The PDK used here is ASAP7 with modified .lib files: the timing, capacitance and power values were changed, while the .lef, .gds and wire RC files are unchanged. All results below are for the modified .lib, and differ from what the original PDK gives.

**src/rtl/adc_scan_ctrl.sv**
```systemverilog
// adc_scan_ctrl: scan sequencer for an ADC128S022-style 8-channel 12-bit serial ADC.
// It runs six SPI frames per scan, addressing channels 0,1,2,3,4,0. The converter
// returns the result of the previously addressed channel, so frame f carries
// channel f-1 and frame 0 is discarded. All five results are published together
// with a one-cycle end_o pulse.
module adc_scan_ctrl #(
    parameter int CLK_DIV  = 4,     // system clocks per SCLK half-period, >= 2
    parameter int SCAN_GAP = 1000   // idle clocks after end_o before the next scan
) (
    input  logic        clk_clk,
    input  logic        reset_reset_n,
    input  logic        en_i,
    output logic        adc_cs_n,
    output logic        adc_sclk,
    output logic        adc_din,
    input  logic        adc_dout,
    output logic [11:0] ain_ch0,
    output logic [11:0] ain_ch1,
    output logic [11:0] ain_ch2,
    output logic [11:0] ain_ch3,
    output logic [11:0] ain_ch4,
    output logic        end_o
);

    localparam int CNT_MAX = (CLK_DIV > SCAN_GAP) ? CLK_DIV : SCAN_GAP;
    localparam int CNT_W   = $clog2(CNT_MAX + 1);
    localparam logic [CNT_W-1:0] DIV_LAST   = CNT_W'(CLK_DIV - 1);
    localparam logic [CNT_W-1:0] GAP_LAST   = CNT_W'(SCAN_GAP - 1);
    localparam logic [2:0]       LAST_FRAME = 3'd5;

    typedef enum logic [2:0] {
        S_IDLE,
        S_CS_SETUP,
        S_SHIFT,
        S_CS_HOLD,
        S_GAP,
        S_DONE,
        S_WAIT
    } state_t;

    state_t           state, state_d;
    logic [CNT_W-1:0] cnt, cnt_d;        // clocks spent in the current phase
    logic             phase, phase_d;    // SHIFT only: 0 = SCLK low half, 1 = high half
    logic [3:0]       period, period_d;  // SCLK period within the frame, 0..15
    logic [2:0]       frame, frame_d;    // frame index within the scan, 0..5
    logic             sample;            // capture adc_dout on this edge
    logic             capture;           // move the shift register into a shadow
    logic [2:0]       chan;              // channel addressed by the upcoming frame
    logic             cs_n_d, sclk_d, din_d;
    logic [11:0]      shift_reg;
    logic [11:0]      shadow [5];

    // Next-state, counter and strobe logic of the frame sequencer.
    always_comb begin
        // NOTE: every output of this block gets a default first so no path can infer a latch.
        state_d  = state;
        cnt_d    = cnt + 1'b1;
        phase_d  = phase;
        period_d = period;
        frame_d  = frame;
        sample   = 1'b0;
        capture  = 1'b0;
        case (state)
            S_IDLE: begin
                cnt_d = '0;
                if (en_i) state_d = S_CS_SETUP;
            end
            S_CS_SETUP: begin
                if (cnt == DIV_LAST) begin
                    cnt_d    = '0;
                    state_d  = S_SHIFT;
                    phase_d  = 1'b0;
                    period_d = 4'd0;
                end
            end
            S_SHIFT: begin
                if (cnt == DIV_LAST) begin
                    cnt_d = '0;
                    if (!phase) begin
                        // End of the low half: this edge raises SCLK and samples DOUT.
                        phase_d = 1'b1;
                        sample  = (period >= 4'd4);
                    end else if (period == 4'd15) begin
                        state_d = S_CS_HOLD;
                        capture = (frame != 3'd0);
                    end else begin
                        phase_d  = 1'b0;
                        period_d = period + 4'd1;
                    end
                end
            end
            S_CS_HOLD: begin
                if (cnt == DIV_LAST) begin
                    cnt_d   = '0;
                    state_d = S_GAP;
                end
            end
            S_GAP: begin
                if (cnt == DIV_LAST) begin
                    cnt_d = '0;
                    if (frame < LAST_FRAME) begin
                        frame_d = frame + 3'd1;
                        state_d = S_CS_SETUP;
                    end else begin
                        state_d = S_DONE;
                    end
                end
            end
            S_DONE: begin
                cnt_d   = '0;
                frame_d = 3'd0;
                state_d = S_WAIT;
            end
            S_WAIT: begin
                if (cnt == GAP_LAST) begin
                    cnt_d   = '0;
                    state_d = S_IDLE;
                end
            end
            default: begin
                cnt_d   = '0;
                state_d = S_IDLE;
            end
        endcase
    end

    assign chan = (frame_d == LAST_FRAME) ? 3'd0 : frame_d;

    // Pin values for the next cycle; DIN only moves together with a falling SCLK.
    always_comb begin
        cs_n_d = 1'b1;
        sclk_d = 1'b1;
        din_d  = 1'b0;
        if (state_d == S_CS_SETUP || state_d == S_CS_HOLD) begin
            cs_n_d = 1'b0;
        end
        if (state_d == S_SHIFT) begin
            cs_n_d = 1'b0;
            sclk_d = phase_d;
            case (period_d)
                4'd2:    din_d = chan[2];
                4'd3:    din_d = chan[1];
                4'd4:    din_d = chan[0];
                default: din_d = 1'b0;
            endcase
        end
    end

    // Sequencer state and counters.
    always_ff @(posedge clk_clk or negedge reset_reset_n) begin
        if (!reset_reset_n) begin
            state  <= S_IDLE;
            cnt    <= '0;
            phase  <= 1'b0;
            period <= 4'd0;
            frame  <= 3'd0;
        end else begin
            // NOTE: sequential state uses non-blocking assignments so every flop sees pre-edge values.
            state  <= state_d;
            cnt    <= cnt_d;
            phase  <= phase_d;
            period <= period_d;
            frame  <= frame_d;
        end
    end

    // Registered ADC pins, glitch-free and idle-high on CS and SCLK.
    always_ff @(posedge clk_clk or negedge reset_reset_n) begin
        if (!reset_reset_n) begin
            adc_cs_n <= 1'b1;
            adc_sclk <= 1'b1;
            adc_din  <= 1'b0;
        end else begin
            adc_cs_n <= cs_n_d;
            adc_sclk <= sclk_d;
            adc_din  <= din_d;
        end
    end

    // DOUT shift register and per-channel shadows filled frame by frame.
    always_ff @(posedge clk_clk or negedge reset_reset_n) begin
        if (!reset_reset_n) begin
            shift_reg <= '0;
            // NOTE: the shadows are a small register file, cleared on reset so an aborted scan leaves nothing stale.
            for (int i = 0; i < 5; i++) shadow[i] <= '0;
        end else begin
            if (sample) shift_reg <= {shift_reg[10:0], adc_dout};
            if (capture) shadow[frame - 3'd1] <= shift_reg;
        end
    end

    // Coherent publish of all five channels with the end-of-scan pulse.
    always_ff @(posedge clk_clk or negedge reset_reset_n) begin
        if (!reset_reset_n) begin
            end_o   <= 1'b0;
            ain_ch0 <= '0;
            ain_ch1 <= '0;
            ain_ch2 <= '0;
            ain_ch3 <= '0;
            ain_ch4 <= '0;
        end else begin
            end_o <= (state == S_DONE);
            if (state == S_DONE) begin
                ain_ch0 <= shadow[0];
                ain_ch1 <= shadow[1];
                ain_ch2 <= shadow[2];
                ain_ch3 <= shadow[3];
                ain_ch4 <= shadow[4];
            end
        end
    end

endmodule

```
**config.mk**
```make
export PLATFORM = asap7
export DESIGN_NAME = adc_scan_ctrl
export DESIGN_NICKNAME = d
export VERILOG_FILES = /design/src/rtl/adc_scan_ctrl.sv
export SDC_FILE = /design/constraint.sdc
export NUM_CORES = 1
export LEC_CHECK = 0
export ABC_AREA = 1
export BC_NLDM_LIB_FILES = /design/modified/asap7sc7p5t_AO_RVT_FF_nldm_211120.lib /design/modified/asap7sc7p5t_INVBUF_RVT_FF_nldm_220122.lib /design/modified/asap7sc7p5t_OA_RVT_FF_nldm_211120.lib /design/modified/asap7sc7p5t_SIMPLE_RVT_FF_nldm_211120.lib /design/modified/asap7sc7p5t_SEQ_RVT_FF_nldm_220123.lib
export BUFFER_PORTS_ARGS = -buffer_cell BUFx2_ASAP7_75t_R
export CORE_UTILIZATION = 45
export CORNER = BC
export CTS_CLUSTER_DIAMETER = 15
export CTS_CLUSTER_SIZE = 40
export DETAILED_ROUTE_END_ITERATION = 10
export GPL_TIMING_DRIVEN = 0
export PLACE_DENSITY_LB_ADDON = 0.05
export SYNTH_ARGS = -nofsm -noshare
export SYNTH_HDL_FRONTEND = slang
export SYNTH_SLANG_ARGS = --single-unit
```
**constraint.sdc**
```tcl
# times in ps, capacitances in fF
create_clock -name clk_clk -period 380 [get_ports clk_clk]
set_clock_uncertainty 20 [all_clocks]
set_input_delay 95 -clock clk_clk [delete_from_list [all_inputs] [get_ports clk_clk]]
set_output_delay 95 -clock clk_clk [all_outputs]
set_load 0.5 [all_outputs]
```
**asap7_excerpts/config.mk**
```make
# From asap7/config.mk (excerpt)
# The design's config.mk overrides what is set with ?=.
export DONT_USE_CELLS          = *x1p*_ASAP7* *xp*_ASAP7*
export DONT_USE_CELLS          += SDF* ICG*
export IO_PLACER_H             ?= M4
export IO_PLACER_V             ?= M5
export MIN_ROUTING_LAYER       ?= M2
export MIN_CLK_ROUTING_LAYER   ?= M4
export MAX_ROUTING_LAYER       ?= M7
```
**asap7_excerpts/tech.lef**
```lef
# From asap7/lef/asap7_tech_1x_201209.lef (excerpt)
LAYER M1
  TYPE ROUTING ;
  DIRECTION VERTICAL ;
  PITCH 0.036 ;
  WIDTH 0.018 ;
END M1
LAYER M2
  TYPE ROUTING ;
  DIRECTION HORIZONTAL ;
  WIDTH 0.018 ;
  PITCH 0.045 0.036 ;
END M2
LAYER M3
  TYPE ROUTING ;
  DIRECTION VERTICAL ;
  PITCH 0.036 ;
  WIDTH 0.018 ;
END M3
LAYER M4
  TYPE ROUTING ;
  DIRECTION HORIZONTAL ;
  PITCH 0.048 ;
  WIDTH 0.024 ;
END M4
LAYER M5
  TYPE ROUTING ;
  DIRECTION VERTICAL ;
  PITCH 0.048 ;
  WIDTH 0.024 ;
END M5
LAYER M6
  TYPE ROUTING ;
  DIRECTION HORIZONTAL ;
  PITCH 0.064 ;
  WIDTH 0.032 ;
END M6
LAYER M7
  TYPE ROUTING ;
  DIRECTION VERTICAL ;
  PITCH 0.064 ;
  WIDTH 0.032 ;
  TYPE ROUTING ;
  DIRECTION VERTICAL ;
END M7
# From asap7/lef/asap7sc7p5t_28_R_1x_220121a.lef (excerpt)
SITE asap7sc7p5t
  CLASS CORE ;
  SIZE 0.054 BY 0.270 ;
END asap7sc7p5t
```
**asap7_excerpts/setRC.tcl**
```tcl
# From asap7/setRC.tcl (excerpt)
# Resistance in kohm and capacitance in fF, per um of wire. Final timing uses extracted values instead.
set_layer_rc -layer M2 -resistance 4.62311E-02 -capacitance 1.84542E-01
set_layer_rc -layer M3 -resistance 3.63251E-02 -capacitance 1.53955E-01
set_layer_rc -layer M4 -resistance 2.03083E-02 -capacitance 1.89434E-01
set_layer_rc -layer M5 -resistance 1.93005E-02 -capacitance 1.71593E-01
set_layer_rc -layer M6 -resistance 1.18619E-02 -capacitance 1.76146E-01
set_layer_rc -layer M7 -resistance 1.25311E-02 -capacitance 1.47030E-01
set_wire_rc -signal -resistance 3.23151E-02 -capacitance 1.73323E-01
set_wire_rc -clock -resistance 5.13971E-02 -capacitance 1.44549E-01
```
**asap7_excerpts/modified/cells.lib**
```liberty
/* modified .lib (not the original values) */
/* Excerpt of the modified library that the flow read. Cells: for some kinds of gate, the type with
   the most total area after synthesis (run 1). Some cells of the worst setup path after layout (run
   1) are included. Some of that path's arcs have their delay table, with only the index points near
   the path's slews and loads. Further tables are examples, with their first few index points only.
   All files have the units and conditions of the first. Other cells, attributes and tables are
   omitted. */
/* /design/modified/asap7sc7p5t_AO_RVT_FF_nldm_211120.lib (modified) */
library (asap7sc7p5t_AO_RVT_FF_nldm_211120) {
  delay_model : table_lookup;
  capacitive_load_unit (1,ff);
  leakage_power_unit : "1pW";
  time_unit : "1ps";
  voltage_unit : "1V";
  input_threshold_pct_fall : 50;
  input_threshold_pct_rise : 50;
  nom_voltage : 0.77;
  output_threshold_pct_fall : 50;
  output_threshold_pct_rise : 50;
  slew_lower_threshold_pct_fall : 10;
  slew_lower_threshold_pct_rise : 10;
  slew_upper_threshold_pct_fall : 90;
  slew_upper_threshold_pct_rise : 90;
  lu_table_template (delay_template_7x7_x1) {
    variable_1 : input_net_transition;
    variable_2 : total_output_net_capacitance;
  }
  cell (AO21x1_ASAP7_75t_R) {
    area : 0.08748;
    leakage_power () {
      value : 50.8494;
    }
    pin (Y) {
      direction : output;
      function : "(A1 * A2) + (B)";
      timing () {
        related_pin : "A1";
        timing_sense : positive_unate;
        timing_type : combinational;
        cell_rise (delay_template_7x7_x1) {
          index_1 ("5, 10");
          index_2 ("0.72, 1.44");
          values ( \
            "17.3508, 20.5516", \
            "18.5862, 21.7923" \
          );
        }
      }
    }
    pin (A1) {
      direction : input;
      capacitance : 0.533207;
      rise_capacitance : 0.533207;
      fall_capacitance : 0.525973;
    }
    pin (A2) {
      direction : input;
      capacitance : 0.545389;
      rise_capacitance : 0.545389;
      fall_capacitance : 0.545241;
    }
    pin (B) {
      direction : input;
      capacitance : 0.545638;
      rise_capacitance : 0.539063;
      fall_capacitance : 0.545638;
    }
  }
}
/* /design/modified/asap7sc7p5t_INVBUF_RVT_FF_nldm_220122.lib (modified) */
library (asap7sc7p5t_INVBUF_RVT_FF_nldm_211120) {
  lu_table_template (delay_template_7x7_x1) {
    variable_1 : input_net_transition;
    variable_2 : total_output_net_capacitance;
  }
  cell (BUFx6f_ASAP7_75t_R) {
    area : 0.1458;
    leakage_power () {
      value : 112.2;
    }
    pin (Y) {
      direction : output;
      function : "A";
      timing () {
        related_pin : "A";
        timing_sense : positive_unate;
        timing_type : combinational;
        cell_rise (delay_template_7x7_x1) {
          index_1 ("20, 40");
          index_2 ("5.76, 11.52");
          values ( \
            "15.3001, 17.9322", \
            "18.4691, 21.1672" \
          );
        }
      }
    }
    pin (A) {
      direction : input;
      capacitance : 0.906549;
      rise_capacitance : 0.906549;
      fall_capacitance : 0.904142;
    }
  }
  cell (INVx1_ASAP7_75t_R) {
    area : 0.04374;
    leakage_power () {
      value : 18.5912;
    }
    pin (Y) {
      direction : output;
      function : "!A";
    }
    pin (A) {
      direction : input;
      capacitance : 0.485438;
      rise_capacitance : 0.485411;
      fall_capacitance : 0.485438;
    }
  }
  cell (INVx3_ASAP7_75t_R) {
    area : 0.0729;
    pin (Y) {
      direction : output;
      function : "!A";
      timing () {
        related_pin : "A";
        timing_sense : negative_unate;
        timing_type : combinational;
        cell_rise (delay_template_7x7_x1) {
          index_1 ("10, 20, 40, 80");
          index_2 ("1.44, 2.88, 5.76");
          values ( \
            "5.52383, 7.24391, 9.95335", \
            "7.22276, 9.47072, 13.0249", \
            "9.57215, 12.661, 17.4437", \
            "12.9264, 17.0005, 23.4641" \
          );
        }
      }
    }
    pin (A) {
      direction : input;
      capacitance : 1.39121;
      rise_capacitance : 1.39066;
      fall_capacitance : 1.39121;
    }
  }
}
/* /design/modified/asap7sc7p5t_OA_RVT_FF_nldm_211120.lib (modified) */
library (asap7sc7p5t_OA_RVT_FF_nldm_211120) {
  lu_table_template (delay_template_7x7_x1) {
    variable_1 : input_net_transition;
    variable_2 : total_output_net_capacitance;
  }
  power_lut_template (power_template_7x7_x1) {
    variable_1 : input_transition_time;
    variable_2 : total_output_net_capacitance;
  }
  cell (OAI21x1_ASAP7_75t_R) {
    area : 0.11664;
    leakage_power () {
      value : 43.0401;
    }
    pin (Y) {
      direction : output;
      function : "(!A1 * !A2) + (!B)";
      timing () {
        related_pin : "A2";
        timing_sense : negative_unate;
        timing_type : combinational;
        cell_fall (delay_template_7x7_x1) {
          index_1 ("10, 20, 40");
          index_2 ("1.44, 2.88");
          values ( \
            "6.98453, 9.35445", \
            "8.2249, 10.8265", \
            "10.0261, 13.1047" \
          );
        }
      }
      internal_power () {
        related_pin : "B";
        when : "(!A1 * A2)";
        rise_power (power_template_7x7_x1) {
          index_1 ("5, 10, 20");
          index_2 ("0.72, 1.44");
          values ( \
            "0.273482, 0.27877", \
            "0.267146, 0.270337", \
            "0.267222, 0.269644" \
          );
        }
      }
    }
    pin (A1) {
      direction : input;
      capacitance : 0.904623;
      rise_capacitance : 0.904623;
      fall_capacitance : 0.894192;
    }
    pin (A2) {
      direction : input;
      capacitance : 0.787612;
      rise_capacitance : 0.786655;
      fall_capacitance : 0.787612;
    }
    pin (B) {
      direction : input;
      capacitance : 1.00659;
      rise_capacitance : 1.00614;
      fall_capacitance : 1.00659;
    }
  }
}
/* /design/modified/asap7sc7p5t_SIMPLE_RVT_FF_nldm_211120.lib (modified) */
library (asap7sc7p5t_SIMPLE_RVT_FF_nldm_250407) {
  lu_table_template (delay_template_7x7) {
    variable_1 : input_net_transition;
    variable_2 : total_output_net_capacitance;
  }
  power_lut_template (power_template_7x7) {
    variable_1 : input_transition_time;
    variable_2 : total_output_net_capacitance;
  }
  cell (AND3x2_ASAP7_75t_R) {
    area : 0.10206;
    cell_leakage_power : 43.9038;
    leakage_power () {
      value : 43.9038;
    }
    pin (Y) {
      direction : output;
      function : "(A * B * C)";
      timing () {
        related_pin : "A";
        timing_sense : positive_unate;
        timing_type : combinational;
        cell_fall (delay_template_7x7) {
          index_1 ("20, 40");
          index_2 ("2.88, 5.76");
          values ( \
            "27.0171, 32.3506", \
            "33.0314, 38.5308" \
          );
        }
      }
    }
    pin (A) {
      direction : input;
      capacitance : 0.556007;
      rise_capacitance : 0.555275;
      fall_capacitance : 0.556007;
    }
    pin (B) {
      direction : input;
      capacitance : 0.520485;
      rise_capacitance : 0.520485;
      fall_capacitance : 0.511147;
    }
    pin (C) {
      direction : input;
      capacitance : 0.54869;
      rise_capacitance : 0.54869;
      fall_capacitance : 0.538625;
    }
  }
  cell (NAND2x1_ASAP7_75t_R) {
    area : 0.08748;
    cell_leakage_power : 55.4973;
    leakage_power () {
      value : 55.4973;
    }
    pin (Y) {
      direction : output;
      function : "(!A) + (!B)";
    }
    pin (A) {
      direction : input;
      capacitance : 0.960292;
      rise_capacitance : 0.960292;
      fall_capacitance : 0.930326;
    }
    pin (B) {
      direction : input;
      capacitance : 0.961689;
      rise_capacitance : 0.960257;
      fall_capacitance : 0.961689;
    }
  }
  cell (NAND3x1_ASAP7_75t_R) {
    area : 0.16038;
    pin (Y) {
      direction : output;
      function : "(!A) + (!B) + (!C)";
      timing () {
        related_pin : "A";
        timing_sense : negative_unate;
        timing_type : combinational;
        cell_rise (delay_template_7x7) {
          index_1 ("10, 20");
          index_2 ("1.44, 2.88, 5.76");
          values ( \
            "13.7596, 18.9448, 28.9391", \
            "17.611, 23.1258, 33.146" \
          );
        }
      }
    }
    pin (A) {
      direction : input;
      capacitance : 1.26441;
      rise_capacitance : 1.26048;
      fall_capacitance : 1.26441;
    }
    pin (B) {
      direction : input;
      capacitance : 1.22994;
      rise_capacitance : 1.22994;
      fall_capacitance : 1.19;
    }
    pin (C) {
      direction : input;
      capacitance : 1.18673;
      rise_capacitance : 1.18673;
      fall_capacitance : 1.1425;
    }
  }
  cell (NOR2x1_ASAP7_75t_R) {
    area : 0.08748;
    cell_leakage_power : 23.3952;
    leakage_power () {
      value : 23.3952;
    }
    pin (Y) {
      direction : output;
      function : "(!A * !B)";
      internal_power () {
        related_pin : "B";
        rise_power (power_template_7x7) {
          index_1 ("5, 10");
          index_2 ("0.72, 1.44");
          values ( \
            "0.36715, 0.375634", \
            "0.357716, 0.364752" \
          );
        }
      }
    }
    pin (A) {
      direction : input;
      capacitance : 1.04586;
      rise_capacitance : 1.01064;
      fall_capacitance : 1.04586;
    }
    pin (B) {
      direction : input;
      capacitance : 1.06002;
      rise_capacitance : 1.06002;
      fall_capacitance : 1.05814;
    }
  }
  cell (NOR2x2_ASAP7_75t_R) {
    area : 0.1458;
    pin (Y) {
      direction : output;
      function : "(!A * !B)";
      timing () {
        related_pin : "B";
        timing_sense : negative_unate;
        timing_type : combinational;
        cell_fall (delay_template_7x7) {
          index_1 ("20, 40");
          index_2 ("2.88, 5.76");
          values ( \
            "12.1307, 16.5341", \
            "15.3826, 21.1395" \
          );
        }
      }
    }
    pin (A) {
      direction : input;
      capacitance : 2.02398;
      rise_capacitance : 1.95723;
      fall_capacitance : 2.02398;
    }
    pin (B) {
      direction : input;
      capacitance : 2.13752;
      rise_capacitance : 2.13752;
      fall_capacitance : 2.13347;
    }
  }
  cell (OR4x1_ASAP7_75t_R) {
    area : 0.10206;
    cell_leakage_power : 52.5834;
    leakage_power () {
      value : 52.5834;
    }
    pin (Y) {
      direction : output;
      function : "(A) + (B) + (C) + (D)";
      timing () {
        related_pin : "A";
        timing_sense : positive_unate;
        timing_type : combinational;
        cell_rise (delay_template_7x7) {
          index_1 ("5, 10, 20");
          index_2 ("0.72, 1.44, 2.88");
          values ( \
            "13.3919, 16.157, 21.3426", \
            "15.3054, 18.0738, 23.2746", \
            "17.943, 20.7666, 26.0117" \
          );
        }
      }
    }
    pin (A) {
      direction : input;
      capacitance : 0.604376;
      rise_capacitance : 0.604376;
      fall_capacitance : 0.60295;
    }
    pin (B) {
      direction : input;
      capacitance : 0.564553;
      rise_capacitance : 0.553972;
      fall_capacitance : 0.564553;
    }
    pin (C) {
      direction : input;
      capacitance : 0.563347;
      rise_capacitance : 0.551693;
      fall_capacitance : 0.563347;
    }
    pin (D) {
      direction : input;
      capacitance : 0.580008;
      rise_capacitance : 0.567336;
      fall_capacitance : 0.580008;
    }
  }
  cell (TIEHIx1_ASAP7_75t_R) {
    area : 0.04374;
    cell_leakage_power : 0.665931;
    leakage_power () {
      value : 0.665931;
    }
    pin (H) {
      direction : output;
      function : "1";
    }
  }
  cell (XOR2x1_ASAP7_75t_R) {
    area : 0.17496;
    cell_leakage_power : 62.7864;
    leakage_power () {
      value : 62.7864;
    }
    pin (Y) {
      direction : output;
      function : "(A * !B) + (!A * B)";
      timing () {
        related_pin : "A";
        timing_sense : non_unate;
        timing_type : combinational;
        cell_rise (delay_template_7x7) {
          index_1 ("5, 10, 20");
          index_2 ("0.72, 1.44, 2.88");
          values ( \
            "8.0789, 10.0397, 13.8341", \
            "9.2042, 11.1739, 14.9974", \
            "10.9438, 13.2204, 17.3046" \
          );
        }
      }
    }
    pin (A) {
      direction : input;
      capacitance : 1.22432;
      rise_capacitance : 1.22432;
      fall_capacitance : 1.21514;
    }
    pin (B) {
      direction : input;
      capacitance : 1.22178;
      rise_capacitance : 1.22178;
      fall_capacitance : 1.17757;
    }
  }
}
/* /design/modified/asap7sc7p5t_SEQ_RVT_FF_nldm_220123.lib (modified) */
library (asap7sc7p5t_SEQ_RVT_FF_nldm_220123) {
  lu_table_template (delay_template_7x7) {
    variable_1 : input_net_transition;
    variable_2 : total_output_net_capacitance;
  }
  power_lut_template (passive_power_template_7x1) {
    variable_1 : input_transition_time;
  }
  cell (DFFASRHQNx1_ASAP7_75t_R) {
    area : 0.37908;
    leakage_power () {
      value : 154.444;
    }
    pin (QN) {
      direction : output;
      function : "IQN";
      timing () {
        related_pin : "CLK";
        timing_sense : non_unate;
        timing_type : rising_edge;
        cell_fall (delay_template_7x7) {
          index_1 ("5, 10, 20");
          index_2 ("2.88, 5.76");
          values ( \
            "37.4053, 45.1119", \
            "38.6356, 46.3399", \
            "40.8793, 48.584" \
          );
        }
      }
    }
    pin (CLK) {
      direction : input;
      capacitance : 0.372332;
      rise_capacitance : 0.372332;
      fall_capacitance : 0.372189;
      internal_power () {
        when : "(!D * !RESETN * !SETN * !QN)";
        rise_power (passive_power_template_7x1) {
          index_1 ("5, 10, 20");
          values ( \
            "0.364605, 0.359329, 0.354219" \
          );
        }
      }
    }
    pin (D) {
      direction : input;
      capacitance : 0.461337;
      rise_capacitance : 0.461337;
      fall_capacitance : 0.459178;
    }
    pin (RESETN) {
      direction : input;
      capacitance : 0.594153;
      rise_capacitance : 0.594153;
      fall_capacitance : 0.592224;
    }
    pin (SETN) {
      direction : input;
      capacitance : 0.8617;
      rise_capacitance : 0.859961;
      fall_capacitance : 0.8617;
    }
    ff (IQN,IQNN) {
      clear : "!SETN";
      clocked_on : "CLK";
      next_state : "!D";
      preset : "!RESETN";
    }
  }
}
```
(results with the modified .lib)
======== Word-level counts from Yosys, hierarchy flattened ========
Index checks and enable logic that the tools add are counted.
word-level totals
  bits in registers ....................... 157
  input port bits ......................... 4
  output and inout bits ................... 64
  logic and storage cells ................. 92
operators by class
  $add $sub $neg .......................... 4
  $lt $le $gt $ge ......................... 4
  equal/unequal tests ..................... 16
  multiplexer cells ....................... 42
  bitwise gates (word level) .............. 1
  reductions and logical operators ........ 5
operators with widths
  operator                                                                              count
  60-bit bitwise mux                                                                    1
  12-bit demux with 3-bit select                                                        1
  3-bit 2-to-1 mux                                                                      12
  3-bit one-hot mux with 7 select lines                                                 1
  10-bit 2-to-1 mux                                                                     2
  10-bit one-hot mux with 2 select lines                                                1
  4-bit 2-to-1 mux                                                                      4
  1-bit 2-to-1 mux                                                                      15
  3-bit by 2-bit equality test with 1-bit output (second input constant)                4
  3-bit equality test (second input constant)                                           4
  12-bit 2-to-1 mux                                                                     1
  10-bit by 1-bit adder with 10-bit output (second input constant)                      1
  10-bit equality test (second input constant)                                          1
  10-bit by 2-bit equality test with 1-bit output (second input constant)               1
  4-bit by 2-bit equality test with 1-bit output (second input constant)                2
  4-bit one-hot mux with 2 select lines                                                 1
  3-bit by 1-bit equality test with 1-bit output (second input constant)                2
  3-bit one-hot mux with 2 select lines                                                 1
  4-bit by 1-bit adder with 4-bit output (second input constant)                        1
  4-bit by 3-bit equality test with 1-bit output (second input constant)                1
  4-bit equality test (second input constant)                                           1
  4-bit by 3-bit greater-or-equal comparator with 1-bit output (second input constant)  1
  4-bit greater-or-equal comparator (second input constant)                             1
  4-bit by 1-bit less-than comparator with 1-bit output (second input constant)         1
  other kinds (11)                                                                      11

======== Logic depth before layout (Yosys ltp) ========
Gate-level depths: netlist (run 1).
  depth in word-level cells ............... 9
  depth in mapped cells ................... 15

======== Least setup slack after synthesis (run 1) ========
No wires, ideal clock.
  kind .................................... register to register
  start point ............................. register cnt[2]
  end point ............................... register shadow[14] (netlist bit)
  setup time .............................. 11.6 ps
  arrival ................................. 192.0 ps
  required time ........................... 348.4 ps
  slack ................................... 156.4 ps
  cell stages (with the launch flop) ...... 10
  period minus slack after synthesis ...... 223.6 ps
  cell sequence ........................... DFFASRHQNx1 > INVx3 > NOR3x1 > NAND2x2 > NOR2x2 > AND3x2 > NAND3x1 > BUFx6f > OAI21x1 > INVx3
on the way
  cells in the longest elaborated chain, start to end .. 3
RTL lines
  element                                          RTL line  source
  from (decl)                                      42        logic [CNT_W-1:0] cnt, cnt_d;
  from (signal assigned)                           160       cnt <= cnt_d;
  10-bit by 2-bit equality test with 1-bit output  77        if (cnt == DIV_LAST) begin
  1-bit 2-to-1 mux                                 77
  1-bit 2-to-1 mux                                 63        case (state)
  to (signal, indexed assignment)                  188       if (capture) shadow[frame - 3'd1] <= shift_reg;
  to (decl)                                        51        logic [11:0] shadow [5];
No other way between the ends.
A chain may end at the register's enable or synchronous reset.

======== Worst setup path in the final report (run 1) ========
  start point ............................. register cnt[2]
  end point ............................... register shadow[22] (netlist bit)
The elaborated chain is that of the path after synthesis.

======== The excerpt's cells in the synthesized netlist (run 1) ========
cells by type
  cell type         count  total area (µm²)
  DFFASRHQNx1       157    59.516
  OAI21x1           114    13.297
  NOR2x1            106    9.273
  INVx1             185    8.092
  AO21x1            76     6.648
  NAND2x1           76     6.648
  BUFx6f            23     3.353
  NAND3x1           9      1.443
  INVx3             14     1.021
  NOR2x2            5      0.729
  OR4x1             4      0.408
  AND3x2            2      0.204
  XOR2x1            1      0.175
  TIEHIx1           1      0.044
  other types (20)  77     8.500
  all cells         850    119.352

======== Slew, load and delay along the final worst setup path (run 1) ========
Extracted parasitics: loads include the wires, and delays are computed at the effective capacitance, not at the whole load.
start of the path
  kind .................................... register to register
  clock arrival at the launching flip-flop .. 48.5 ps
arcs
  cell type    timing arc  edge in and out  input wire delay (ps)  input transition (ps)  fanout  load (fF)  arc delay (ps)
  DFFASRHQNx1  CLK->QN     rise->fall       0.0                    11.0                   4       4.16       42.2
  INVx3        A->Y        fall->rise       0.2                    27.5                   3       3.27       11.1
  NOR3x1       A->Y        rise->fall       0.4                    13.7                   4       6.32       23.4
  NAND2x2      A->Y        fall->rise       1.2                    45.4                   4       5.46       32.1
  NOR2x2       B->Y        rise->fall       0.8                    37.5                   3       3.90       16.8
  AND3x2       A->Y        fall->fall       0.3                    20.4                   2       4.03       28.8
  NAND3x1      A->Y        fall->rise       1.0                    19.9                   3       2.81       22.7
  BUFx6f       A->Y        rise->rise       0.3                    37.9                   10      9.33       19.2
  OAI21x1      A2->Y       rise->fall       1.8                    14.0                   1       1.47       7.5
  INVx3        A->Y        fall->rise       0.1                    10.1                   1       0.52       4.4
end of the path
  arrival ................................. 262.7 ps
  required time ........................... 396.1 ps
  slack ................................... 133.4 ps

(results with the modified .lib)
==> results of run 1 <==
## per-stage QoR
step           total power, mW    util  setup slack, ps  hold slack, ps  instance area, um2
5_1_grt                 0.8785  0.5356            124.7           17.47               141.0
3_3_place_gp            0.4100  0.5110            64.58           16.68               134.6
3_5_place_dp            0.4121  0.5135            136.6           16.51               135.2
2_1_floorplan           0.3990       -            156.4           15.15               126.2
4_1_cts                 0.8591  0.5356            133.8           15.68               141.0
6_report                0.8500  0.5356            133.4           15.62               141.0
## worst max-delay path: cells and delay by family, from the launching register on
kind	cells	cell delay (ps)
AOI/OAI and AO/OA	1	7
buffers and inverters	3	35
DFF	1	42
and+or+nand+nor	5	124
## worst max-delay path by stage
stage                     start                      to  slack (ps)  cells past startpoint
6_report       cnt[2]$_DFF_PN0_  shadow[22]$_DFFE_PN0P_         133                      9
5_1_grt        cnt[2]$_DFF_PN0_  shadow[19]$_DFFE_PN0P_         125                      9
4_1_cts        cnt[2]$_DFF_PN0_  shadow[19]$_DFFE_PN0P_         134                      9
3_5_place_dp   cnt[2]$_DFF_PN0_  shadow[20]$_DFFE_PN0P_         137                      9
3_3_place_gp      reset_reset_n      adc_sclk$_DFF_PN1_          65                      1
2_1_floorplan  cnt[2]$_DFF_PN0_  shadow[14]$_DFFE_PN0P_         156                      9
## synth_stat cells, types with 3 or more instances
master	number	share of area
BUFx2_ASAP7_75t_R	23	0.014
NAND2x1_ASAP7_75t_R	76	0.056
NAND3x1_ASAP7_75t_R	9	0.012
NOR3x1_ASAP7_75t_R	5	0.0067
BUFx3_ASAP7_75t_R	7	0.0051
OR2x2_ASAP7_75t_R	3	0.0022
INVx3_ASAP7_75t_R	14	0.0086
NAND3x2_ASAP7_75t_R	3	0.0073
NOR2x2_ASAP7_75t_R	5	0.0061
NAND2x2_ASAP7_75t_R	8	0.0098
DFFASRHQNx1_ASAP7_75t_R	157	0.50
INVx1_ASAP7_75t_R	185	0.068
BUFx6f_ASAP7_75t_R	23	0.028
AO21x1_ASAP7_75t_R	76	0.056
NOR2x1_ASAP7_75t_R	106	0.078
INVx2_ASAP7_75t_R	4	0.0020
OAI21x1_ASAP7_75t_R	114	0.11
OR4x1_ASAP7_75t_R	4	0.0034
AO21x2_ASAP7_75t_R	8	0.0068
## report_power, final
| part | switching (mW) | total [mW] | internal, mW |
|---|---|---|---|
| logic | 0.0223 | 0.0254 | 0.00312 |
| clock network | 0.220 | 0.446 | 0.226 |
| registers | 0.0000642 | 0.379 | 0.378 |
| total | 0.243 | 0.850 | 0.607 |
## layer usage
layer	wire [um]	share of wire	global-route usage
M7	0	0	0
M6	0	0	0
M5	41	0.019	0.01918
M4	105	0.050	0.01556
M3	1070	0.51	0.1583
M2	895	0.42	0.1933
## final cells by class
type | count | area, um2 | area share
multi-input combinational | 431 | 44.12 | 0.3128
timing repair buffer | 69 | 5.540 | 0.03928
tap | 120 | 3.499 | 0.02481
clock inverter | 14 | 2.377 | 0.01685
buffer | 56 | 6.138 | 0.04352
tie | 157 | 6.867 | 0.04869
sequential | 157 | 59.52 | 0.4220
clock buffer | 18 | 3.441 | 0.02440
inverter | 205 | 9.535 | 0.06761
## logic make-up after synthesis
family	share of synthesized area
compound gates	0.1768
other cells	0.0003665
simple gates	0.1901
flops	0.4987
buf+inv	0.1313
xor+xnor	0.002810
==> metrics.log, run 1 <==
INFO  metric outcome = completed
INFO  metric yosysSeqAreaShare = 0.4987
INFO  metric firstDrtPassIters = 3
INFO  metric slowest_stage_delay_on_critical_path = roughly 42 ps
INFO  metric setup_viol = 0
INFO  metric drc = 0
INFO  metric fill_cells = 1509
INFO  metric die_h = 18.29 um
INFO  metric rsz0062_at_grt = false
INFO  metric cts-buffers-inserted = 17
INFO  metric layoutNonFillerInstCount = 1227
INFO  metric crit_path_frequent_cell = INVx3_ASAP7_75t_R
INFO  metric std_cell_rows = 60
INFO  metric totalWireLength = 2113 um
INFO  metric tritoncts_num_sinks = 157
INFO  metric finalMaxSlewViolations = 0
INFO  metric detailed_place_hpwl = 1531 um
INFO  metric slew-limit-headroom = 0.6302
INFO  metric post_drt_via_cell_ratio = a little under 6
INFO  metric power.density_cell_area = approximately 6000 nW/um2
INFO  metric gr-total-overflow = 0
INFO  metric core-area = 263.3 um2
INFO  metric port_buffers = 67
INFO  metric synthesis.instances = 850
INFO  metric pin_count_of_the_biggest_net_entering_global_routing = 65
INFO  metric worst_setup_sp_type = register
INFO  metric grt_pass1_vias = 6556
INFO  metric synthArstFlopShare = 1.000
INFO  metric crit_path_max_fanout = 10
INFO  metric post_cts_setup_repair_buffer_count = 0
INFO  metric ant_nets = 0
INFO  metric layout_min_cycle_time = 246.6 ps
INFO  metric hold-path-cell-count = 2
INFO  metric p_leak = 44.55 nW
INFO  metric cts_resized = 0
INFO  metric clk_root_buffer_cell = BUFx4_ASAP7_75t_R
INFO  metric reg2reg_to = shadow[22]$_DFFE_PN0P_
INFO  metric die_area = 334.3 um2
INFO  metric wire_per_inst = 1.722 um
INFO  metric drv_cap = 0
INFO  metric cts.clk_slew.worst_paths = 11 ps
INFO  metric worstPathRequired = 396 ps
INFO  metric synth.ff_latch_count = 157
INFO  metric cp-end-kind = register
INFO  metric cell_depth_of_the_worst_flop_to_flop_path = 9
INFO  metric timing.final.crit_share = 0.6491
INFO  metric synth.avg_cell_area = 0.1404 um2
INFO  metric maxClockFrequency = around 4 GHz
INFO  metric grt_pass1_wl = 3428 um
INFO  metric yosysWarningCount = 1
INFO  metric rr_startpoint = cnt[2]$_DFF_PN0_
INFO  metric hold_path_end = shadow[50]$_DFFE_PN0P_
INFO  metric synthDistinctLibCells = 34
INFO  metric layout-drive-gt1-share = 0.1915
INFO  metric irDropWorstVdd = between 2 and 3 mV
INFO  metric grt_util_all_layers = 0.07876
INFO  metric insertedDiodeCount = 0
INFO  metric criticalPathCategory = reg -> reg
INFO  metric setup_total_negative_slack = 0 ps
INFO  metric cts_hold_buf = 0
INFO  metric worst_hold_startpoint = shift_reg[2]$_DFFE_PN0P_
INFO  metric cts_max_level = 4
INFO  metric clockBufferDepth = 2
INFO  metric cp_data_arrival_time = 263 ps
INFO  metric nNetsFinal = about 1100
INFO  metric dr.first_iter.drc_count = 141
INFO  metric ioPinCount = 68
INFO  metric largest_reg_flops = 60
INFO  metric die_x = 18.29 um
INFO  metric tritoncts_clock_tree = done
INFO  metric cell_with_the_largest_stage_delay_on_the_worst_path = DFFASRHQNx1_ASAP7_75t_R
INFO  metric worstHoldPathType = reg -> reg
INFO  metric dominantRegCellSynth = DFFASRHQNx1_ASAP7_75t_R
INFO  metric final_cell_mix = INVx1_ASAP7_75t_R, DFFASRHQNx1_ASAP7_75t_R, TIEHIx1_ASAP7_75t_R, OAI21x1_ASAP7_75t_R, NOR2x1_ASAP7_75t_R
INFO  metric crit_chain = INVx3 > NOR3x1 > NAND2x2 > NOR2x2 > AND3x2 > NAND3x1 > BUFx6f > OAI21x1 > INVx3
INFO  metric layout.cells.most_common = INVx1_ASAP7_75t_R
INFO  metric report.final.hold_viol_count = 0
INFO  metric post_synth_instance_area = 119.4 um2
INFO  metric place.gp.congestion = 0.5469
INFO  metric initial_utilization = 0.4533
INFO  metric route.vias.total = around 7200
INFO  metric top_register = shadow
INFO  metric clkLatencyLatePin = 49 ps
INFO  metric setup.reg_to_reg.worst_slack = 133 ps
INFO  metric tightestPinTransition = approximately 120 ps
INFO  metric area_delta_synth_final = 18.16%
INFO  metric dp.cells = 1195
(Power assumes the default switching activity.)
==> run 2, diff against run 1 <==
--- a/config.mk
+++ b/config.mk
@@ -5,7 +5,7 @@
 export SDC_FILE = /design/constraint.sdc
 export NUM_CORES = 1
 export LEC_CHECK = 0
-export ABC_AREA = 1
+export ABC_AREA = 0
 export BC_NLDM_LIB_FILES = /design/modified/asap7sc7p5t_AO_RVT_FF_nldm_211120.lib /design/modified/asap7sc7p5t_INVBUF_RVT_FF_nldm_220122.lib /design/modified/asap7sc7p5t_OA_RVT_FF_nldm_211120.lib /design/modified/asap7sc7p5t_SIMPLE_RVT_FF_nldm_211120.lib /design/modified/asap7sc7p5t_SEQ_RVT_FF_nldm_220123.lib
 export BUFFER_PORTS_ARGS = -buffer_cell BUFx2_ASAP7_75t_R
 export CORE_UTILIZATION = 45
==> constraint.sdc (replaced) <==
# times in ps, capacitances in fF
create_clock -name clk_clk -period 232 [get_ports clk_clk]
set_clock_uncertainty 20 [all_clocks]
set_input_delay 58 -clock clk_clk [delete_from_list [all_inputs] [get_ports clk_clk]]
set_output_delay 58 -clock clk_clk [all_outputs]
set_load 0.5 [all_outputs]
(results with the modified .lib)
==> run 2 against run 1 <==
The flow now finishes with violations (negative setup slack); worst setup slack worse by 170 ps; first-iteration DRC count down 13%; core utilization grew 6.6 points; combinational power grew to 47 times the previous value; critical endpoint is now shadow[18]$_DFFE_PN0P_; largest cell class unchanged; highest routed layer unchanged.
==> metrics.log, run 2 <==
INFO  metric synth_top_cells_by_area = DFFASRHQNx1_ASAP7_75t_R, AOI21x1_ASAP7_75t_R, AND2x2_ASAP7_75t_R
INFO  metric pin_count_of_the_biggest_net_entering_global_routing = 59 (-9.2%)
INFO  metric dr.first_iter.drc_count = 123 (-13%)
INFO  metric post_synth_instance_area = 106.7 um2 (-11%)
INFO  metric synthesis.instances = 688 (-19%)
INFO  metric wire_per_inst = 1.920 um (+11%)
INFO  metric finalMaxSlewViolations = 0 (unchanged)
INFO  metric slew-limit-headroom = 0.7348 (+0.1047)
INFO  metric clk_root_buffer_cell = BUFx4_ASAP7_75t_R
INFO  metric nNetsFinal = 987 (-10%)
INFO  metric layout_min_cycle_time = 273.2 ps (+26.53 ps)
INFO  metric final_cell_mix = DFFASRHQNx1_ASAP7_75t_R, TIEHIx1_ASAP7_75t_R, BUFx2_ASAP7_75t_R, INVx1_ASAP7_75t_R, AOI21x1_ASAP7_75t_R
INFO  metric initial_utilization = 0.4603 (+0.007057)
INFO  metric cp-end-kind = register
INFO  metric insertedDiodeCount = 0 (unchanged)
INFO  metric dominantRegCellSynth = DFFASRHQNx1_ASAP7_75t_R
INFO  metric cp_top_family = simple AND/OR/NAND/NOR gates
INFO  metric critical_path.n_buffers_inverters = 3 (unchanged)
INFO  metric yosysWarningCount = 1 (unchanged)
INFO  metric top_register = shadow
INFO  metric place.gp.congestion = 0.5547 (+1.4%)
INFO  metric grt_util_all_layers = 0.08766 (+0.008901)
INFO  metric port_buffers = 67 (unchanged)
INFO  metric detailed_place_hpwl = 1454 um (-5.0%)
INFO  metric firstDrtPassIters = 3 (unchanged)
INFO  metric post_drt_via_cell_ratio = 6.390 (+8.7%)
INFO  metric final_critical_path_setup_slack = -41.17 ps (-174.5 ps)
INFO  metric tightestPinTransition = 84.85 ps (-33.49 ps)
INFO  metric tritoncts_clock_tree = done
INFO  metric synthArstFlopShare = 1.000 (unchanged)
INFO  metric cts-buffers-inserted = 17 (unchanged)
INFO  metric grt_pass1_vias = 6722 (+2.5%)
INFO  metric slowest_stage_delay_on_critical_path = 42 ps (about the same)
INFO  metric power.density_cell_area = 22540 nW/um2 (+270%)
INFO  metric clkLatencyLatePin = 49 ps (about the same)
INFO  metric maxClockFrequency = 3.661 GHz (-9.7%)
INFO  metric cp_data_arrival_time = 288 ps (+25 ps)
INFO  metric synth.avg_cell_area = 0.1551 um2 (+10%)
INFO  metric report.final.hold_viol_count = 0 (unchanged)
INFO  metric synthDistinctLibCells = 35 (+2.9%)
INFO  metric criticalPathCategory = reg -> reg
INFO  metric critical_path_depth_in_cells = 9 (unchanged)
INFO  metric grt_pass1_wl = 3435 um (+0.20%)
INFO  metric placed_area = 127.4 um2 (-5.8%)
INFO  metric worstHoldPathType = in -> reg
INFO  metric cell_depth_of_the_worst_flop_to_flop_path = 9 (unchanged)
INFO  metric largest_reg_flops = 60 (unchanged)
INFO  metric finalCoreUtilization = 0.6019 (+0.06626)
INFO  metric tritoncts_num_sinks = 157 (unchanged)
INFO  metric cell_with_the_largest_stage_delay_on_the_worst_path = AND4x2_ASAP7_75t_R
INFO  metric rsz0062_at_grt = true
INFO  metric outcome = complete, but fails checks
INFO  metric core-area = 231.9 um2 (-12%)
INFO  metric drc = 0 (unchanged)
INFO  metric gr-total-overflow = 0 (unchanged)
INFO  metric hold-path-cell-count = 2 (unchanged)
INFO  metric violations = negative setup slack
INFO  metric std_cell_rows = 56 (-6.7%)
INFO  metric synth_top_area_share = 0.5576 (+0.05892)
INFO  metric fill_cells = 1216 (-19%)
INFO  metric ioPinCount = 68 (unchanged)
INFO  metric synthTopCellsByCount = DFFASRHQNx1_ASAP7_75t_R, INVx1_ASAP7_75t_R, AND2x2_ASAP7_75t_R, AOI21x1_ASAP7_75t_R, NAND2x1_ASAP7_75t_R
INFO  metric totalWireLength = 2125 um (+0.57%)
INFO  metric yosys.cell_count.top_type = DFFASRHQNx1_ASAP7_75t_R
INFO  metric die_h = 17.40 um (-4.8%)
INFO  metric area_delta_synth_final = 30.75%
INFO  metric worst_setup_sp_type = register
INFO  metric ant_nets = 0 (unchanged)
INFO  metric synth.ff_latch_count = 157 (unchanged)
INFO  metric crit_path_max_fanout = 5 (-5)
INFO  metric layout-drive-gt1-share = 0.3759 (+0.1844)
INFO  metric cts.clk_slew.worst_paths = 9 ps (-2 ps)
INFO  metric multi_input_gate_area_in_the_final_layout = 44.19 um2 (+0.17%)
INFO  metric cts_max_level = 4 (unchanged)
INFO  metric die_area = 302.8 um2 (-9.4%)
INFO  metric setup_viol = 89 (+89)
INFO  metric worstPathRequired = 246 ps (-150 ps)
INFO  metric die_x = 17.40 um (-4.8%)
INFO  metric layout.area.seq = 59.52 um2 (unchanged)
INFO  metric synth_top_area_cell = DFFASRHQNx1_ASAP7_75t_R
INFO  metric clockBufferDepth = 2 (unchanged)
INFO  metric crit_chain = AND4x2 > AND4x2 > BUFx6f > AND3x4 > BUFx12f > NAND3x2 > BUFx6f > AND2x4 > AOI21x1
INFO  metric irDropWorstVdd = 6.697 mV (+160%)
INFO  metric final_cell_area = 139.6 um2 (-1.0%)
INFO  metric setup.reg_to_reg.worst_slack = -41 ps (-175 ps)
INFO  metric timing.final.crit_share = 1.177 (+0.5284)
INFO  metric yosysSeqAreaShare = 0.5576 (+0.05892)
INFO  metric route.vias.total = 7074 (-1.9%)
INFO  metric p_leak = 47.46 nW (+6.5%)
INFO  metric drv_cap = 0 (unchanged)
## run 2: changes by cell type after synthesis, moves of 29 or more
cell / delta
OA21x2_ASAP7_75t_R: +60
AND3x1_ASAP7_75t_R: +29
INVx1_ASAP7_75t_R: -100
NOR2x1_ASAP7_75t_R: -101
AOI21x1_ASAP7_75t_R: +74
OAI21x1_ASAP7_75t_R: -113
AO21x1_ASAP7_75t_R: -66
AND2x2_ASAP7_75t_R: +74
## run 2: layer usage
layer	share of wire	wire, um	track usage
M3	0.53	1126	0.1876
M5	0.022	47	0.02193
M2	0.38	817	0.2001
M7	0	0	0
M4	0.064	135	0.01771
M6	0	0	0
## run 2: cell families (layout without fill, tap and decap cells)
logic type	after synthesis	count (layout)	synth area share
simple gates	221	221	0.1877
xor+xnor	4	4	0.006010
flops	157	157	0.5576
compound gates	165	165	0.1740
buf+inv	140	291	0.07431
other cells	1	157	0.0004098
## run 2: final cells by class
class,instances,area share
Buffer,52,0.03792
Clock buffer,19,0.02549
Sequential cell,157,0.4265
Tie cell,157,0.04921
Clock inverter,12,0.009298
Tap cell,112,0.02340
Inverter,87,0.02810
Timing Repair Buffer,121,0.08347
Multi-Input combinational cell,390,0.3167
## run 2: worst reg2reg max path, stage delays in order, from the launching register on
cell	delay, ps
DFFASRHQNx1_ASAP7_75t_R	34
AND4x2_ASAP7_75t_R	40
AND4x2_ASAP7_75t_R	42
BUFx6f_ASAP7_75t_R	14
AND3x4_ASAP7_75t_R	30
BUFx12f_ASAP7_75t_R	15
NAND3x2_ASAP7_75t_R	14
BUFx6f_ASAP7_75t_R	17
AND2x4_ASAP7_75t_R	22
AOI21x1_ASAP7_75t_R	11
## run 2: power breakdown
group | internal [mW] | switching [mW] | leakage, nW
clock | 0.366 | 0.325 | 1.91
sequential | 1.20 | 0.0602 | 13.5
combinational | 0.609 | 0.587 | 32.1
## run 2: worst paths after layout
path / from / end
min reg2reg: ain_ch0[9]$_DFFE_PN0P_ / ain_ch0[9]$_DFFE_PN0P_
min: adc_dout / shift_reg[0]$_DFFE_PN0P_
min in group asynchronous: reset_reset_n / ain_ch0[5]$_DFFE_PN0P_
max in group asynchronous: reset_reset_n / shift_reg[7]$_DFFE_PN0P_
max: cnt[2]$_DFF_PN0_ / shadow[18]$_DFFE_PN0P_
max reg2reg: cnt[2]$_DFF_PN0_ / shadow[18]$_DFFE_PN0P_
## run 2: metrics by stage
stage               hold slack (ps)  worst slack [ps]  setup TNS (ps)  total power, mW  cells
floorplan                     17.37            -49.91           -2130            2.034    844
global placement              18.02            -75.74           -4089            2.328   1023
detailed placement            17.98            -77.51           -4196            2.349   1026
CTS                           1.392            -44.86           -2510            3.135   1100
global route                  7.461            -46.71           -3082            3.272   1107
finish                        10.12            -41.17           -2570            3.146   1107
## run 2: what timing repair did
| item | CTS | global route |
|---|---|---|
| endpoints found under the setup margin | 93 | 90 |
| gates resized for setup | 61 | 11 |
| pin swaps | 19 | 16 |
| gates cloned | 8 | 1 |
| hold endpoints to repair | 0 | 2 |
| hold buffers | 0 | 1 |
| setup buffers | 35 | 7 |
==> run 3, diff against run 2 <==
==> constraint.sdc (replaced) <==
# times in ps, capacitances in fF
create_clock -name clk_clk -period 350 [get_ports clk_clk]
set_clock_uncertainty 20 [all_clocks]
set_input_delay 87.5 -clock clk_clk [delete_from_list [all_inputs] [get_ports clk_clk]]
set_output_delay 87.5 -clock clk_clk [all_outputs]
set_load 0.5 [all_outputs]
(results with the modified .lib)
==> run 3 against run 2 <==
The flow now finishes without violations; maximum frequency fell by 10%; cell area fell by 8.3%; sequential share of layout area rose by 3.9 points; via count fell by 4.3%; highest routed layer unchanged.
==> metrics.log, run 3 (synthesis gave the netlist of run 2 again) <==
INFO  metric outcome = completed
INFO  metric top_register = shadow
INFO  metric cts_resized = 0 (-100%)
INFO  metric clockBufferDepth = 2 (unchanged)
INFO  metric fill_cells = 1257 (+3.4%)
INFO  metric setup_total_negative_slack = 0 ps (+2570 ps)
INFO  metric totalWireLength = 1992 um (-6.3%)
INFO  metric die_area = 302.8 um2 (unchanged)
INFO  metric largest_reg_flops = 60 (unchanged)
INFO  metric cts.clk_slew.worst_paths = 12 ps (+3 ps)
INFO  metric power.density_cell_area = 15640 nW/um2 (-31%)
INFO  metric firstDrtPassIters = 4 (+1)
INFO  metric crit_path_frequent_cell = AND4x1_ASAP7_75t_R
INFO  metric cp_data_arrival_time = 322 ps (+35 ps)
INFO  metric cell_with_the_largest_stage_delay_on_the_worst_path = AND4x1_ASAP7_75t_R
INFO  metric timing.final.crit_share = 0.8720 (-0.3054)
INFO  metric clkLatencyLatePin = 48 ps (about the same)
INFO  metric finalMaxSlewViolations = 0 (unchanged)
INFO  metric tightestPinTransition = 138.5 ps (+53.67 ps)
INFO  metric place.gp.congestion = 0.5486 (-1.1%)
INFO  metric drc = 0 (unchanged)
INFO  metric die_h = 17.40 um (unchanged)
INFO  metric gr-total-overflow = 0 (unchanged)
INFO  metric insertedDiodeCount = 0 (unchanged)
INFO  metric cp-end-kind = register
INFO  metric dr.first_iter.drc_count = 153 (+24%)
INFO  metric multi_input_gate_area_in_the_final_layout = 39.25 um2 (-11%)
INFO  metric post_drt_via_cell_ratio = 6.405 (+0.23%)
INFO  metric detailed_place_hpwl = 1428 um (-1.8%)
INFO  metric p_leak = 37.88 nW (-20%)
INFO  metric final_cell_mix = DFFASRHQNx1_ASAP7_75t_R, TIEHIx1_ASAP7_75t_R, BUFx2_ASAP7_75t_R, INVx1_ASAP7_75t_R
INFO  metric clk_root_buffer_cell = BUFx4_ASAP7_75t_R
INFO  metric report.final.hold_viol_count = 0 (unchanged)
INFO  metric initial_utilization = 0.4603 (unchanged)
INFO  metric slew-limit-headroom = 0.5671 (-0.1677)
INFO  metric grt_util_all_layers = 0.08216 (-0.005500)
INFO  metric drv_cap = 0 (unchanged)
INFO  metric crit_path_max_fanout = 10 (+5)
INFO  metric route.vias.total = 6770 (-4.3%)
INFO  metric nNetsFinal = 936 (-5.2%)
INFO  metric cts_max_level = 4 (unchanged)
INFO  metric ant_nets = 0 (unchanged)
INFO  metric ioPinCount = 68 (unchanged)
INFO  metric port_buffers = 67 (unchanged)
INFO  metric worst_setup_sp_type = register
INFO  metric crit_chain = AND4x1 > AND4x1 > BUFx3 > AOI211x1 > AOI221x1 > AND4x1 > OA211x2 > BUFx2
INFO  metric irDropWorstVdd = 4.275 mV (-36%)
INFO  metric design_power_total = 2.001 mW (-36%)
INFO  metric worstPathRequired = 367 ps (+121 ps)
INFO  metric grt_pass1_wl = 3196 um (-7.0%)
INFO  metric core-area = 231.9 um2 (unchanged)
INFO  metric criticalPathCategory = reg -> reg
INFO  metric layout-drive-gt1-share = 0.3238 (-0.05207)
INFO  metric slowest_stage_delay_on_critical_path = 49 ps (+7 ps)
INFO  metric area_delta_synth_final = 19.89%
INFO  metric wire_per_inst = 1.885 um (-1.8%)
INFO  metric tritoncts_clock_tree = done
INFO  metric worstHoldPathType = reg -> reg
INFO  metric post_cts_setup_repair_buffer_count = 0 (-100%)
INFO  metric pin_count_of_the_biggest_net_entering_global_routing = 57 (-3.4%)
INFO  metric layout.area.seq = 59.52 um2 (unchanged)
INFO  metric grt_pass1_vias = 6285 (-6.5%)
INFO  metric maxClockFrequency = 3.276 GHz (-10%)
INFO  metric cts-buffers-inserted = 17 (unchanged)
INFO  metric rsz0062_at_grt = false
INFO  metric die_x = 17.40 um (unchanged)
INFO  metric setup_viol = 0 (-100%)
INFO  metric layout_min_cycle_time = 305.2 ps (+32.04 ps)
INFO  metric tritoncts_num_sinks = 157 (unchanged)
INFO  metric cts_hold_buf = 0 (unchanged)
INFO  metric std_cell_rows = 56 (unchanged)
[run 3: cell types whose count changed in the layout (fill, tap and decap cells not counted), moves of 6 or more]
cell,delta
BUFx12f_ASAP7_75t_R,-6
BUFx2_ASAP7_75t_R,+7
AND2x4_ASAP7_75t_R,-64
AND2x2_ASAP7_75t_R,+64
BUFx6f_ASAP7_75t_R,-24
BUFx3_ASAP7_75t_R,-26
[run 3: final cells by class]
class / instances / area share
Sequential cell: 157 / 0.4651
Timing Repair Buffer: 69 / 0.04318
Tap cell: 112 / 0.02552
Clock buffer: 20 / 0.02905
Tie cell: 157 / 0.05366
Multi-Input combinational cell: 390 / 0.3067
Clock inverter: 12 / 0.01481
Inverter: 87 / 0.02996
Buffer: 53 / 0.03202
[run 3: report_power, final]
part	switching (mW)	internal, mW
clock network	0.225	0.254
logic	0.361	0.329
registers	0.0395	0.793
total	0.625	1.38
[run 3: worst paths after layout]
check,depth (start not counted),slack [ps],to,startpoint
worst max-delay path,8,45,adc_din$_DFF_PN0_,cnt[6]$_DFF_PN0_
worst min-delay path,2,16,ain_ch1[6]$_DFFE_PN0P_,shadow[42]$_DFFE_PN0P_
worst max register to register,8,45,adc_din$_DFF_PN0_,cnt[6]$_DFF_PN0_
worst min register to register,2,16,ain_ch1[6]$_DFFE_PN0P_,shadow[42]$_DFFE_PN0P_
max in group asynchronous,3,164,adc_cs_n$_DFF_PN1_,reset_reset_n
min in group asynchronous,1,38,ain_ch1[8]$_DFFE_PN0P_,reset_reset_n
[run 3: critical path: cells and delay by family, from the launching register on]
family                 cells  cell delay (ps)
DFF                        1               40
buffers and inverters      2               34
AOI/OAI and AO/OA          3               65
and+or+nand+nor            3              131
[run 3: metrics by stage]
step	hold slack, ps	instance area [um2]	instances	util	setup WS (ps)
4_1_cts	17.28	128.0	1057	0.5519	42.84
2_1_floorplan	17.90	113.6	844	-	67.72
6_report	16.33	128.0	1057	0.5519	44.79
3_5_place_dp	18.20	122.4	1025	0.5277	45.81
3_3_place_gp	18.07	121.7	1023	0.5249	44.96
5_1_grt	18.38	128.0	1057	0.5519	27.81
[run 3: layer usage]
layer  vias up  wire [um]  share of wire  track usage
M6           0          0              0            0
M2        3879        771           0.39       0.1881
M4          57        129          0.065      0.02055
M3         298       1043           0.52       0.1714
M1        2536          -              -            -
M5           0         48          0.024      0.02193
M7           -          0              0            0
